[src/rtl/id_ex_pipe_reg.sv]
// ID/EX pipeline register for the 5-stage MIPS pipeline.
// Captures the decoded bundle and operands into EX, detects load-use hazards and applies EX flush.
module id_ex_pipe_reg #(
  parameter int unsigned DATA_W = 32,
  parameter int unsigned REG_W  = 5,
  parameter int unsigned CTRL_W = 11
) (
  input  logic              clk,
  input  logic              rst,
  input  logic              id_valid,
  input  logic [CTRL_W-1:0] id_ctrl,
  input  logic [DATA_W-1:0] id_rs_data,
  input  logic [DATA_W-1:0] id_rt_data,
  input  logic [DATA_W-1:0] id_imm,
  input  logic [DATA_W-1:0] id_pc4,
  input  logic [REG_W-1:0]  id_rs,
  input  logic [REG_W-1:0]  id_rt,
  input  logic [REG_W-1:0]  id_rd,
  input  logic              flush,
  input  logic              hold,
  output logic              hazard_stall,
  output logic              ex_valid,
  output logic [CTRL_W-1:0] ex_ctrl,
  output logic [DATA_W-1:0] ex_rs_data,
  output logic [DATA_W-1:0] ex_rt_data,
  output logic [DATA_W-1:0] ex_imm,
  output logic [DATA_W-1:0] ex_pc4,
  output logic [REG_W-1:0]  ex_rs,
  output logic [REG_W-1:0]  ex_rt,
  output logic [REG_W-1:0]  ex_rd
);

  localparam int unsigned MEM_READ_BIT = 4;

  logic load_use;
  logic bubble;

  // $zero as the load target can never feed a stale value, so it is excluded.
  always_comb begin
    load_use = ex_valid & ex_ctrl[MEM_READ_BIT] & (ex_rt != '0) &
               ((ex_rt == id_rs) | (ex_rt == id_rt)) & id_valid;
    hazard_stall = load_use & ~flush & ~hold;
    bubble = load_use | ~id_valid;
  end

  always_ff @(posedge clk or posedge rst) begin
    if (rst) begin
      ex_valid   <= 1'b0;
      ex_ctrl    <= '0;
      ex_rs_data <= '0;
      ex_rt_data <= '0;
      ex_imm     <= '0;
      ex_pc4     <= '0;
      ex_rs      <= '0;
      ex_rt      <= '0;
      ex_rd      <= '0;
    end else if (flush || !hold) begin
      // Flush outranks hold; bubbles still load the datapath fields, only control is zeroed.
      ex_rs_data <= id_rs_data;
      ex_rt_data <= id_rt_data;
      ex_imm     <= id_imm;
      ex_pc4     <= id_pc4;
      ex_rs      <= id_rs;
      ex_rt      <= id_rt;
      ex_rd      <= id_rd;
      if (flush || bubble) begin
        ex_ctrl  <= '0;
        ex_valid <= 1'b0;
      end else begin
        ex_ctrl  <= id_ctrl;
        ex_valid <= 1'b1;
      end
    end
  end

endmodule
[config.mk]
export PLATFORM = ihp-sg13g2
export DESIGN_NAME = id_ex_pipe_reg
export DESIGN_NICKNAME = d
export VERILOG_FILES = /design/src/rtl/id_ex_pipe_reg.sv
export SDC_FILE = /design/constraint.sdc
export NUM_CORES = 1
export LEC_CHECK = 0
export ABC_AREA = 0
export BUFFER_PORTS_ARGS = -buffer_cell sg13g2_buf_2
export CAP_MARGIN = 25
export CORE_ASPECT_RATIO = 2
export CORE_MARGIN = 35
export CORE_UTILIZATION = 48
export CTS_CLUSTER_SIZE = 5
export DETAILED_ROUTE_END_ITERATION = 16
export PLACE_DENSITY = 0.83
export SETUP_SLACK_MARGIN = 0.3
export SYNTH_ARGS = -nofsm -noshare
export SYNTH_HDL_FRONTEND = slang
export SYNTH_SLANG_ARGS = --single-unit
export TNS_END_PERCENT = 5
[constraint.sdc]
create_clock -name clk -period 3.8 [get_ports clk]
set_input_delay 0 -clock clk [delete_from_list [all_inputs] [get_ports clk]]
set_output_delay 0 -clock clk [all_outputs]
set_load 0.05 [all_outputs]
== Word level (Yosys, flattened, before mapping) ==
Index checks and enable logic that the tools add are counted.
Storage, ports and cells
  output and inout port bits: 156
  input bits: 159
  register bits: 155
  logic and storage cells: 28
Operators by class
  equal/unequal tests: 2
  reduce and logical (&&, ||, !) cells: 4
  multiplexer cells: 2
  bitwise operators: 11
Operator list (number)
  $mux 11: 1
  $eq 5x5->1: 2
  $and 1x1->1: 6
  $reduce_bool 5->1: 1
  $not 1->1: 3
  $logic_or 1x1->1: 2
  $or 1x1->1: 2
  $logic_not 1->1: 1
  $mux 1: 1

== Longest topological paths before layout ==
Gate-level depths: netlist of run 1.
  depth after elaboration: 7
  mapped depth: 6
  depth with buffers taken out: 4

== Least setup slack after synthesis of run 1 ==
OpenSTA, ideal clock, no wires.
  path kind: register -> output
  from: register ex_rt[4]
  to: output hazard_stall
  arrival: 1.414 ns
  path slack: 2.386 ns
  cell stages (with the launch flop): 5
  data required time: 3.800 ns
  cell sequence: dfrbpq_1 -> xor2_1 -> nor3_1 -> a22oi_1 -> nor4_1
On the way
  cells in the longest elaborated chain, start to end: 6
  elaborated cells between the ends (all ways): 9
  those cells by class: eq/ne: 2; bitwise: 6; reduce/logical: 1
Ends and longest elaborated chain
  start, declared: RTL line 29  | output logic [REG_W-1:0] ex_rt,
  start signal, assigned: RTL line 64  | ex_rt <= id_rt;
  $eq 5x5->1 / $reduce_bool 5->1 (equally long branches): RTL line 41, 40
  $or 1x1->1 / $and 1x1->1 (equally long branches): RTL line 41, 40
  $and 1x1->1 (*): RTL line 40  | load_use = ex_valid & ex_ctrl[MEM_READ_BIT] & (ex_rt != '0) &
  $and 1x1->1 (*): RTL line 41  | ((ex_rt == id_rs) | (ex_rt == id_rt)) & id_valid;
  $and 1x1->1 (*) (2 in series): RTL line 42  | hazard_stall = load_use & ~flush & ~hold;
  end, declared: RTL line 21  | output logic hazard_stall,
Mark *: on every way between the ends. The rest lies on a longest branch, timed or not.

== Worst setup path in the final report of run 1 ==
  from: register ex_rt[0]
  to: register ex_ctrl[9]
On the way
  cells in the longest elaborated chain, start to end: 7
  elaborated cells between the ends (all ways): 10
  those cells by class: eq/ne: 2; mux: 1; bitwise: 5; reduce/logical: 2
Ends and longest elaborated chain
  $eq 5x5->1 / $reduce_bool 5->1 (equally long branches): RTL line 41, 40
  $or 1x1->1 / $and 1x1->1 (equally long branches): RTL line 41, 40
  $and 1x1->1 (*): RTL line 40
  $and 1x1->1 (*): RTL line 41
  $or 1x1->1 (*): RTL line 43  | bubble = load_use | ~id_valid;
  $logic_or 1x1->1 (*): RTL line 66  | if (flush || bubble) begin
  $mux 11 (*): RTL line 66
  end signal, assigned: RTL line 70  | ex_ctrl <= id_ctrl;
  end, declared: RTL line 23  | output logic [CTRL_W-1:0] ex_ctrl,
Marked as above.
A chain may end at the register's enable or synchronous reset.

==> metrics.txt, run 1 <==
Worst-Skew Late Latency between 0.3 and 0.4 ns; HPWL Detailed between 20000 and 30000 um; max-fanout violation count 1; vias in the first global route 6112; layout cell share with drive strength beyond 1 38.69%; Die ar. 0.05166 mm^2; Filler cells 696; pwr dens between 200 and 300 mW/mm^2; crit path kind register to register; Vias 5930; cell taking the most area after synthesis dfrbpq_1; Critical Path Start Type register; register area 0.007593 mm^2; violated checks max-fanout violations; Routed WL 41820 um; Remaining DRCs 0; core area 0.02348 mm^2; synth unique cells 23; max frequency 0.5781 GHz; post-synth top area share 66.37%; Avg Cell Area, Syn 28.11 um^2; largest net degree at the start of global routing 17; post-CTS setup buffers 0; Area Overhead vs Synth 62.27%; Seq cells post-synth 155; outcome finished with violations; Tap Cells 0; CTS sink cnt 155; Die H 288.3 um; clock slew at reported path FFs approximately 0.03 ns; die width 179.2 um; most common cell after layout, fill and taps aside buf_2; number of core rows 57; initial antenna violation count 0; Crit. End Element register; Worst Skew 0.008690 ns; Post-Syn Nets ~570; post-route minimum period 1.730 ns; remaining antenna violation count 0; Worst slew margin 85.67%; WL/cell roughly 43 um; leak pwr approximately 540 nW; initial core utilization approximately half; Critical Path Fanout Max 8; Non-Filler Instances 964; top post-synthesis cells by area dfrbpq_1 66%, mux2_1 23%, buf_2 1.3%; RSZ-0062 raised after global routing false; Syn Inst Count 407; H-tree levels 5; diode count 0; Tcrit/Tclk final between 40% and 50%; NumNets Final 1120; max-cap violations 0; CTS Buf Count 49; critical path arrival 1.97 ns; CTS Root Cell buf_8; Ys Warns 1; grt total ovfl 0; total track usage 10.47%; placed insts 750; setup violators final 0; Final Max Tran Viols 0; min-delay worst type input pin to register; first-pass GRT wire length ~57000 um; first drt pass iteration count 5; Mapped Area 0.01144 mm^2; Hold Fails Final Rpt 0; port buffer count around 310; CTS tree done; GPL Wtd Cong 0.6250; Initial DRC Count 421; drt via density 6.151; area occupied by multi-input gates 0.003562 mm^2; num ports 315; CP Data Required Time just over 4 ns; worst IR drop on VDD 3610 uV; post-synthesis sequential area ratio 66.37%; Max Root-Sink Buffers 3; Slew @ Worst Pin 0.3593 ns; Setup TNS 0 ns; most frequent cells in the layout 314 x buf_2, 160 x dlygate4sd3_1, 155 x dfrbpq_1
==> worst paths after layout <==
check	from	end	slack, ns	depth (start not counted)
max in group asynchronous	rst	ex_rd[1]	2.34	7
min in group asynchronous	rst	ex_imm[12]	0.38	3
worst min-delay path	flush	ex_ctrl[7]	0.08	4
worst max-delay path	ex_rt[0]	ex_ctrl[9]	2.07	6
worst min register to register	ex_rs_data[12]	ex_rs_data[12]	0.32	1
worst max register to register	ex_rt[0]	ex_ctrl[9]	2.07	6
==> flip-flops by register name, indices dropped and copies added, names as in the netlist <==
signal and count:
ex_rt 5, ex_rs_data 32, ex_rd 5, ex_imm 32
ex_rs 5, ex_rt_data 32, ex_valid 1, ex_pc4 32
ex_ctrl 11
==> cells by family after synthesis <==
group,share of synthesized area [%]
xor gates and xnor gates,1.269
DFF,66.37
AOI/OAI and AO/OA,2.835
and+or+nand+nor,4.345
muxes,22.68
buffers and inverters,2.506
==> routing by layer <==
metal	global-route usage [%]	wire, um	vias up
Metal1	-	-	2720
Metal5	0	7	-
Metal2	26.79	21710	2951
Metal3	15.63	18200	256
Metal4	0.4854	1904	3
==> per-stage QoR <==
stage	utilization, %	setup WS, ns	cell area [um^2]	hold slack (ns)	total power (W)
final	79.09	2.070	18570	0.08120	0.004921
after global routing	79.09	1.969	18570	0.05631	0.005036
after CTS	79.09	2.200	18570	0.004412	0.004875
after detailed placement	61.43	2.160	14420	0.1916	0.002972
after global placement	61.43	2.254	14420	0.1887	0.002959
after floorplan	-	0.9526	11440	0.1292	0.002760
==> synth_stat cells <==
master	count
nor2b_1	1
nand2b_1	2
inv_1	1
dfrbpq_1	155
buf_4	2
buf_1	7
and2_1	3
xor2_1	10
nand2b_2	9
nor2_1	2
and3_1	12
nand3_1	10
buf_8	2
nor3_1	2
nor2_2	1
or4_1	1
buf_2	17
mux2_1	143
a21o_1	4
a221oi_1	10
nor4_1	1
a22oi_1	11
o21ai_1	1
==> worst max-delay path: stages, from the launching register on <==
cell	delay, ns
dfrbpq_1	0.25
or4_1	0.25
o21ai_1	0.31
buf_1	0.26
a22oi_1	0.10
nand2b_1	0.06
dlygate4sd3_1	0.37
==> power breakdown <==
part	internal [W]	switching, W
clock	0.00125	0.000583
combinational	0.000298	0.000415
sequential	0.00232	0.0000572
==> repair_timing <==
| item | in CTS | in global routing |
|---|---|---|
| resized for setup | 0 | 0 |
| hold buffers | 160 | 0 |
| endpoints found under the hold margin | 157 | 0 |
| setup endpoints to repair | 0 | 0 |
==> cell type report <==
class                      count  share of cell area, %
inverter                       1                0.02932
timing repair buffer         531                  31.64
multi-input combinational    223                  19.18
clock inverter                 5                 0.1466
clock buffer                  49                  8.101
sequential                   155                  40.90
No activity file was read; power rests on OpenSTA's default activity.
==> run 2: changes to the inputs <==
CORE_UTILIZATION = 43   (was 48)
PLACE_DENSITY = 0.79   (was 0.83)
clock period = 1.5 ns   (was 3.8 ns; I/O delays follow)
==> metrics.txt, run 2 (same netlist as run 1, synthesis figures left out) <==
critical path endpoint ex_ctrl[7]; CP Data Required Time 1.74 ns (-2.30 ns); critical path arrival 1.58 ns (-0.39 ns); Worst Skew 0.007085 ns (-0.001605 ns); outcome finished with violations; leak pwr 690.5 nW (+27%); WL/cell 42.07 um (-3.0%); Initial DRC Count 435 (+3.3%); num ports 315 (unchanged); CTS sink cnt 155 (unchanged); GR Metal2 Demand/Resource 25.75% (-1.0 points); Tcrit/Tclk final 89.17% (+44 points); Worst R2R Path Depth 9 (+3); Die ar. 0.05573 mm^2 (+7.9%); max-fanout violation count 1 (unchanged); initial core utilization 43.79% (-4.9 points); Die H 300.7 um (+4.3%); most common cell after layout, fill and taps aside buf_2; Non-Filler Instances 994 (+3.1%); violated checks max-fanout violations; Worst slew margin 88.93% (+3.3 points); Setup WS post-layout 0.1625 ns (-1.908 ns); crit path kind register to register; clock slew at reported path FFs 0.03 ns (about the same); layout cell share with drive strength beyond 1 39.84% (+1.1 points); Hold Fails Final Rpt 0 (unchanged); core area 0.02613 mm^2 (+11%); drt via density 6.073 (-1.3%); post-route minimum period 1.338 ns (-0.3923 ns); worst IR drop on VDD 8927 uV (+150%); register area 0.007602 mm^2 (+0.12%); Max Root-Sink Buffers 3 (unchanged); Metal4 wire len 1639 um (-14%); first drt pass iteration count 4 (-1); Final Max Tran Viols 0 (unchanged); min-delay worst type input pin to register; HPWL Detailed 28740 um (+2.3%); Tap Cells 0 (unchanged); GPL Wtd Cong 0.6294 (+0.70%); Remaining DRCs 0 (unchanged); remaining antenna violation count 0 (unchanged); Vias 6037 (+1.8%); Critical path origin ex_rt[2]; grt total ovfl 0 (unchanged); first-pass GRT wire length 56920 um (-0.43%); Worst R2R Start ex_rt[2]; total track usage 9.682% (-0.79 points); routing usage on Metal3 13.95% (-1.7 points); initial antenna violation count 0 (unchanged); die width 185.3 um (+3.4%); GR peak layer Metal2; area occupied by multi-input gates 0.003594 mm^2 (+0.92%); RSZ-0062 raised after global routing true; number of core rows 60 (+5.3%); CTS tree done; routed wire length on Metal3 17810 um (-2.1%); setup violators final 0 (unchanged); wl on Metal2 22370 um (+3.1%); Metal4 GRT Util 0.2767% (-0.21 points); placed insts 761 (+1.5%); Critical Path Start Type register; Worst R2R Setup Slack 0.16 ns (-1.91 ns); Area Overhead vs Synth 65.41%; Crit. End Element register; port buffer count 314 (unchanged); Worst-Skew Late Latency 0.37 ns (about the same); largest net degree at the start of global routing 17 (unchanged); max-cap violations 0 (unchanged); Slew @ Worst Pin 0.2775 ns (-0.08182 ns); Setup TNS 0 ns (unchanged); CTS Root Cell buf_8; reg2reg end ex_ctrl[7]; dpl ws 0.2387 ns (-1.922 ns); Routed WL 41820 um (about the same); Filler cells 895 (+29%); NumNets Final 1150 (+2.7%); most frequent cells in the layout 321 x buf_2, 161 x dlygate4sd3_1, 150 x dfrbpq_1; diode count 0 (unchanged); Critical Path Fanout Max 7 (-1); vias in the first global route 6127 (+0.25%); CTS Buf Count 49 (unchanged); pwr dens 661.1 mW/mm^2 (+150%); max frequency 0.7477 GHz (+29%); H-tree levels 5 (unchanged)
==> run 2: changes by cell type in the layout (fill, tap and decap cells not counted), sizes merged <==
cell	previous run	this run
buf	420	449
dlygate4sd3	160	161
==> run 2: repair_timing <==
item	4_1_cts	5_1_grt
endpoints found under the setup margin	10	10
pin swaps	8	7
hold endpoints to repair	166	0
setup buffers	16	2
gates resized for setup	12	3
hold buffers	161	0
==> run 2: cell type report <==
cell class | count | share of cell area [%]
Inverter | 1 | 0.05752
Clock buffer | 49 | 7.947
Clock inverter | 5 | 0.1438
Multi-Input combinational cell | 223 | 18.99
Timing Repair Buffer | 561 | 32.69
Sequential cell | 155 | 40.17
==> run 2: worst max-delay path, cell delays in order (launching register included) <==
cell and delay (ns):
dfrbpq_2 0.22, xor2_1 0.14, nor3_2 0.07, buf_1 0.07, buf_1 0.07, buf_1 0.07, buf_1 0.10, buf_2 0.13
a221oi_1 0.20, nand2b_2 0.15
==> run 2: how the worst min path moves through the flow <==
| stage | startpoint | slack (ns) | endpoint | cells past startpoint |
|---|---|---|---|---|
| 6_report | flush | 0.07 | ex_ctrl[8] | 5 |
| 2_1_floorplan | id_imm[0] | 0.13 | ex_imm[0] | 1 |
| 3_3_place_gp | id_rt_data[3] | 0.19 | ex_rt_data[3] | 2 |
| 5_1_grt | hold | 0.05 | ex_ctrl[8] | 5 |
| 3_5_place_dp | id_rs_data[19] | 0.19 | ex_rs_data[19] | 2 |
| 4_1_cts | hold | 0.009 | ex_ctrl[4] | 4 |
==> run 2: report_power, final <==
group,switching [W],internal [W],total [W]
logic,0.00107,0.000788,0.00186
clock network,0.00147,0.00317,0.00464
registers,0.000145,0.00587,0.00602
total,0.00268,0.00983,0.0125
==> run 2: per-stage QoR <==
stage	cell area (um^2)	utilization, %	hold WS, ns	power (W)
after floorplan	11450	-	0.1292	0.006947
after global placement	14570	55.78	0.1888	0.007519
after detailed placement	14570	55.78	0.1905	0.007555
after CTS	18910	72.36	0.009298	0.01241
after global routing	18930	72.44	0.04636	0.01280
final	18930	72.44	0.07212	0.01251
==> run 2: routing by layer <==
metal / share of wire (%) / vias up
Metal3: 43 / 224
Metal1: - / 2764
Metal2: 53 / 3049
Metal5: 0 / -
Metal4: 3.9 / 0
==> run 3: changes to the inputs <==
BUFFER_PORTS_ARGS = -buffer_cell sg13g2_buf_4   (was -buffer_cell sg13g2_buf_2)
CORE_MARGIN = not set   (was 35)
==> metrics.txt, run 3 (same netlist as run 1, synthesis figures left out) <==
CP peak stage delay 0.21 ns (about the same); most common cell after layout, fill and taps aside buf_4; num ports 315 (unchanged); RSZ-0062 raised after global routing true; Die ar. 0.03994 mm^2 (-28%); max-cap violations 0 (unchanged); crit path kind register to output port; max frequency 0.7371 GHz (-1.4%); GPL Wtd Cong 0.6610 (+5.0%); post-route minimum period 1.357 ns (+0.01909 ns); outcome finished with violations; die width 150.3 um (-19%); remaining antenna violation count 0 (unchanged); Remaining DRCs 0 (unchanged); leak pwr 625.9 nW (-9.4%); violated checks max-fanout violations; grt total ovfl 0 (unchanged); initial core utilization 43.97% (+0.18 points); Critical Path Fanout Max 4 (-3); Routed WL 37620 um (-10%); CP Data Required Time 1.50 ns (-0.24 ns); pwr dens 618.7 mW/mm^2 (-6.4%); first-pass GRT wire length 53410 um (-6.2%); number of core rows 60 (unchanged); Vias 5798 (-4.0%); worst path cell trace xor2_1 -> nor3_2 -> a22oi_1 -> nor4_2 -> buf_8; Hold Fails Final Rpt 0 (unchanged); port buffer count 314 (unchanged); Worst-Skew Late Latency 0.37 ns (about the same); Crit. End Element output port; Worst slew margin 88.82% (-0.11 points); HPWL Detailed 25370 um (-12%); setup violators final 0 (unchanged); WL/cell 38.15 um (-9.3%); Filler cells 786 (-12%); min-delay worst type input pin to register; CTS tree done; total track usage 12.50% (+2.8 points); worst IR drop on VDD 9973 uV (+12%); largest net degree at the start of global routing 17 (unchanged); Initial DRC Count 427 (-1.8%); drt via density 5.880 (-3.2%); diode count 0 (unchanged); critical path arrival 1.36 ns (-0.22 ns); Slew @ Worst Pin 0.2803 ns (+0.002833 ns); Buf/Inv on CP 1 (-4); initial antenna violation count 0 (unchanged); Max Root-Sink Buffers 3 (unchanged); CTS sink cnt 155 (unchanged); Tap Cells 0 (unchanged); Max stage delay cell, worst path dfrbpq_2; max-fanout violation count 1 (unchanged); Min-Delay Path Depth 4 (-1); Worst R2R Path Depth 7 (-2); Setup TNS 0 ns (unchanged); Worst Skew 0.01122 ns (+0.004137 ns); Tcrit/Tclk final 90.44% (+1.3 points); most frequent cells in the layout 313 x buf_4, 159 x dlygate4sd3_1, 150 x dfrbpq_1; clock slew at reported path FFs 0.02 ns (about the same); vias in the first global route 6237 (+1.8%); layout cell share with drive strength beyond 1 39.86% (about the same); Final Max Tran Viols 0 (unchanged); first drt pass iteration count 4 (unchanged); Final Core Density 78.90% (+6.5 points); H-tree levels 5 (unchanged); CTS Buf Count 49 (unchanged); core area 0.02602 mm^2 (-0.42%); NumNets Final 1142 (-0.70%); Critical Path Start Type register; Top delay family on crit path simple AND/OR/NAND/NOR gates; Worst path depth 5 (-4); Die H 265.7 um (-12%); Area Overhead vs Synth 79.42%; CTS Root Cell buf_8
run 3: cell types whose count changed in the layout (fill, tap and decap cells not counted), sizes merged:
cell and delta:
buf -6, dlygate4sd3 -2
run 3: final timing paths:
kind / to / from / slack [ns]
min in group asynchronous: ex_imm[7] / rst / 0.26
max: hazard_stall / ex_rt[4] / 0.14
max reg2reg: ex_ctrl[5] / ex_rt[4] / 0.20
max in group asynchronous: ex_rs_data[24] / rst / 0.60
min: ex_valid / hold / 0.04
min reg2reg: ex_imm[30] / ex_imm[30] / 0.32
run 3: final cells by class:
cell class                      instances  area (um^2)  area share, %
Clock buffer                           49         1504          7.327
Clock inverter                          5        27.22         0.1326
Inverter                                1        10.89        0.05303
Multi-Input combinational cell        223         3594          17.51
Sequential cell                       155         7602          37.03
Timing Repair Buffer                  553         7789          37.94
run 3: layer usage:
layer | routed length (um) | vias up | GRT usage, %
Metal5 | 3 | - | 0
Metal4 | 1569 | 2 | 0.7921
Metal1 | - | 2770 | -
Metal2 | 20740 | 2808 | 33.00
Metal3 | 15300 | 218 | 17.74
run 3: timing repair:
| item | in CTS | in global routing |
|---|---|---|
| resized for setup | 11 | 1 |
| endpoints found under the setup margin | 2 | 9 |
| setup buffers | 6 | 8 |
| hold buffers | 159 | 0 |
| pin swaps | 7 | 8 |
| hold endpoints to repair | 156 | 0 |
run 3: through the flow:
stage	instance area, um^2	worst slack [ns]	power [W]	instances	hold WS (ns)
after floorplan	11450	0.08560	0.006947	407	0.1292
after global placement	16250	0.3417	0.007734	759	0.1948
after detailed placement	16250	0.2964	0.007773	759	0.1951
after CTS	20470	0.1865	0.01262	978	0.005830
after global routing	20530	0.05190	0.01301	986	0.02209
final	20530	0.1434	0.01270	986	0.03601
run 3: worst min-delay path, cell delays in order:
cell,delay [ns]
buf_4,0.08
nor2_2,0.07
and2_1,0.10
a21o_1,0.11
run 3: report_power, final:
group	internal, W	switching, W	total (W)
sequential	0.00587	0.000156	0.00603
combinational	0.00101	0.00106	0.00207
clock	0.00317	0.00143	0.00460
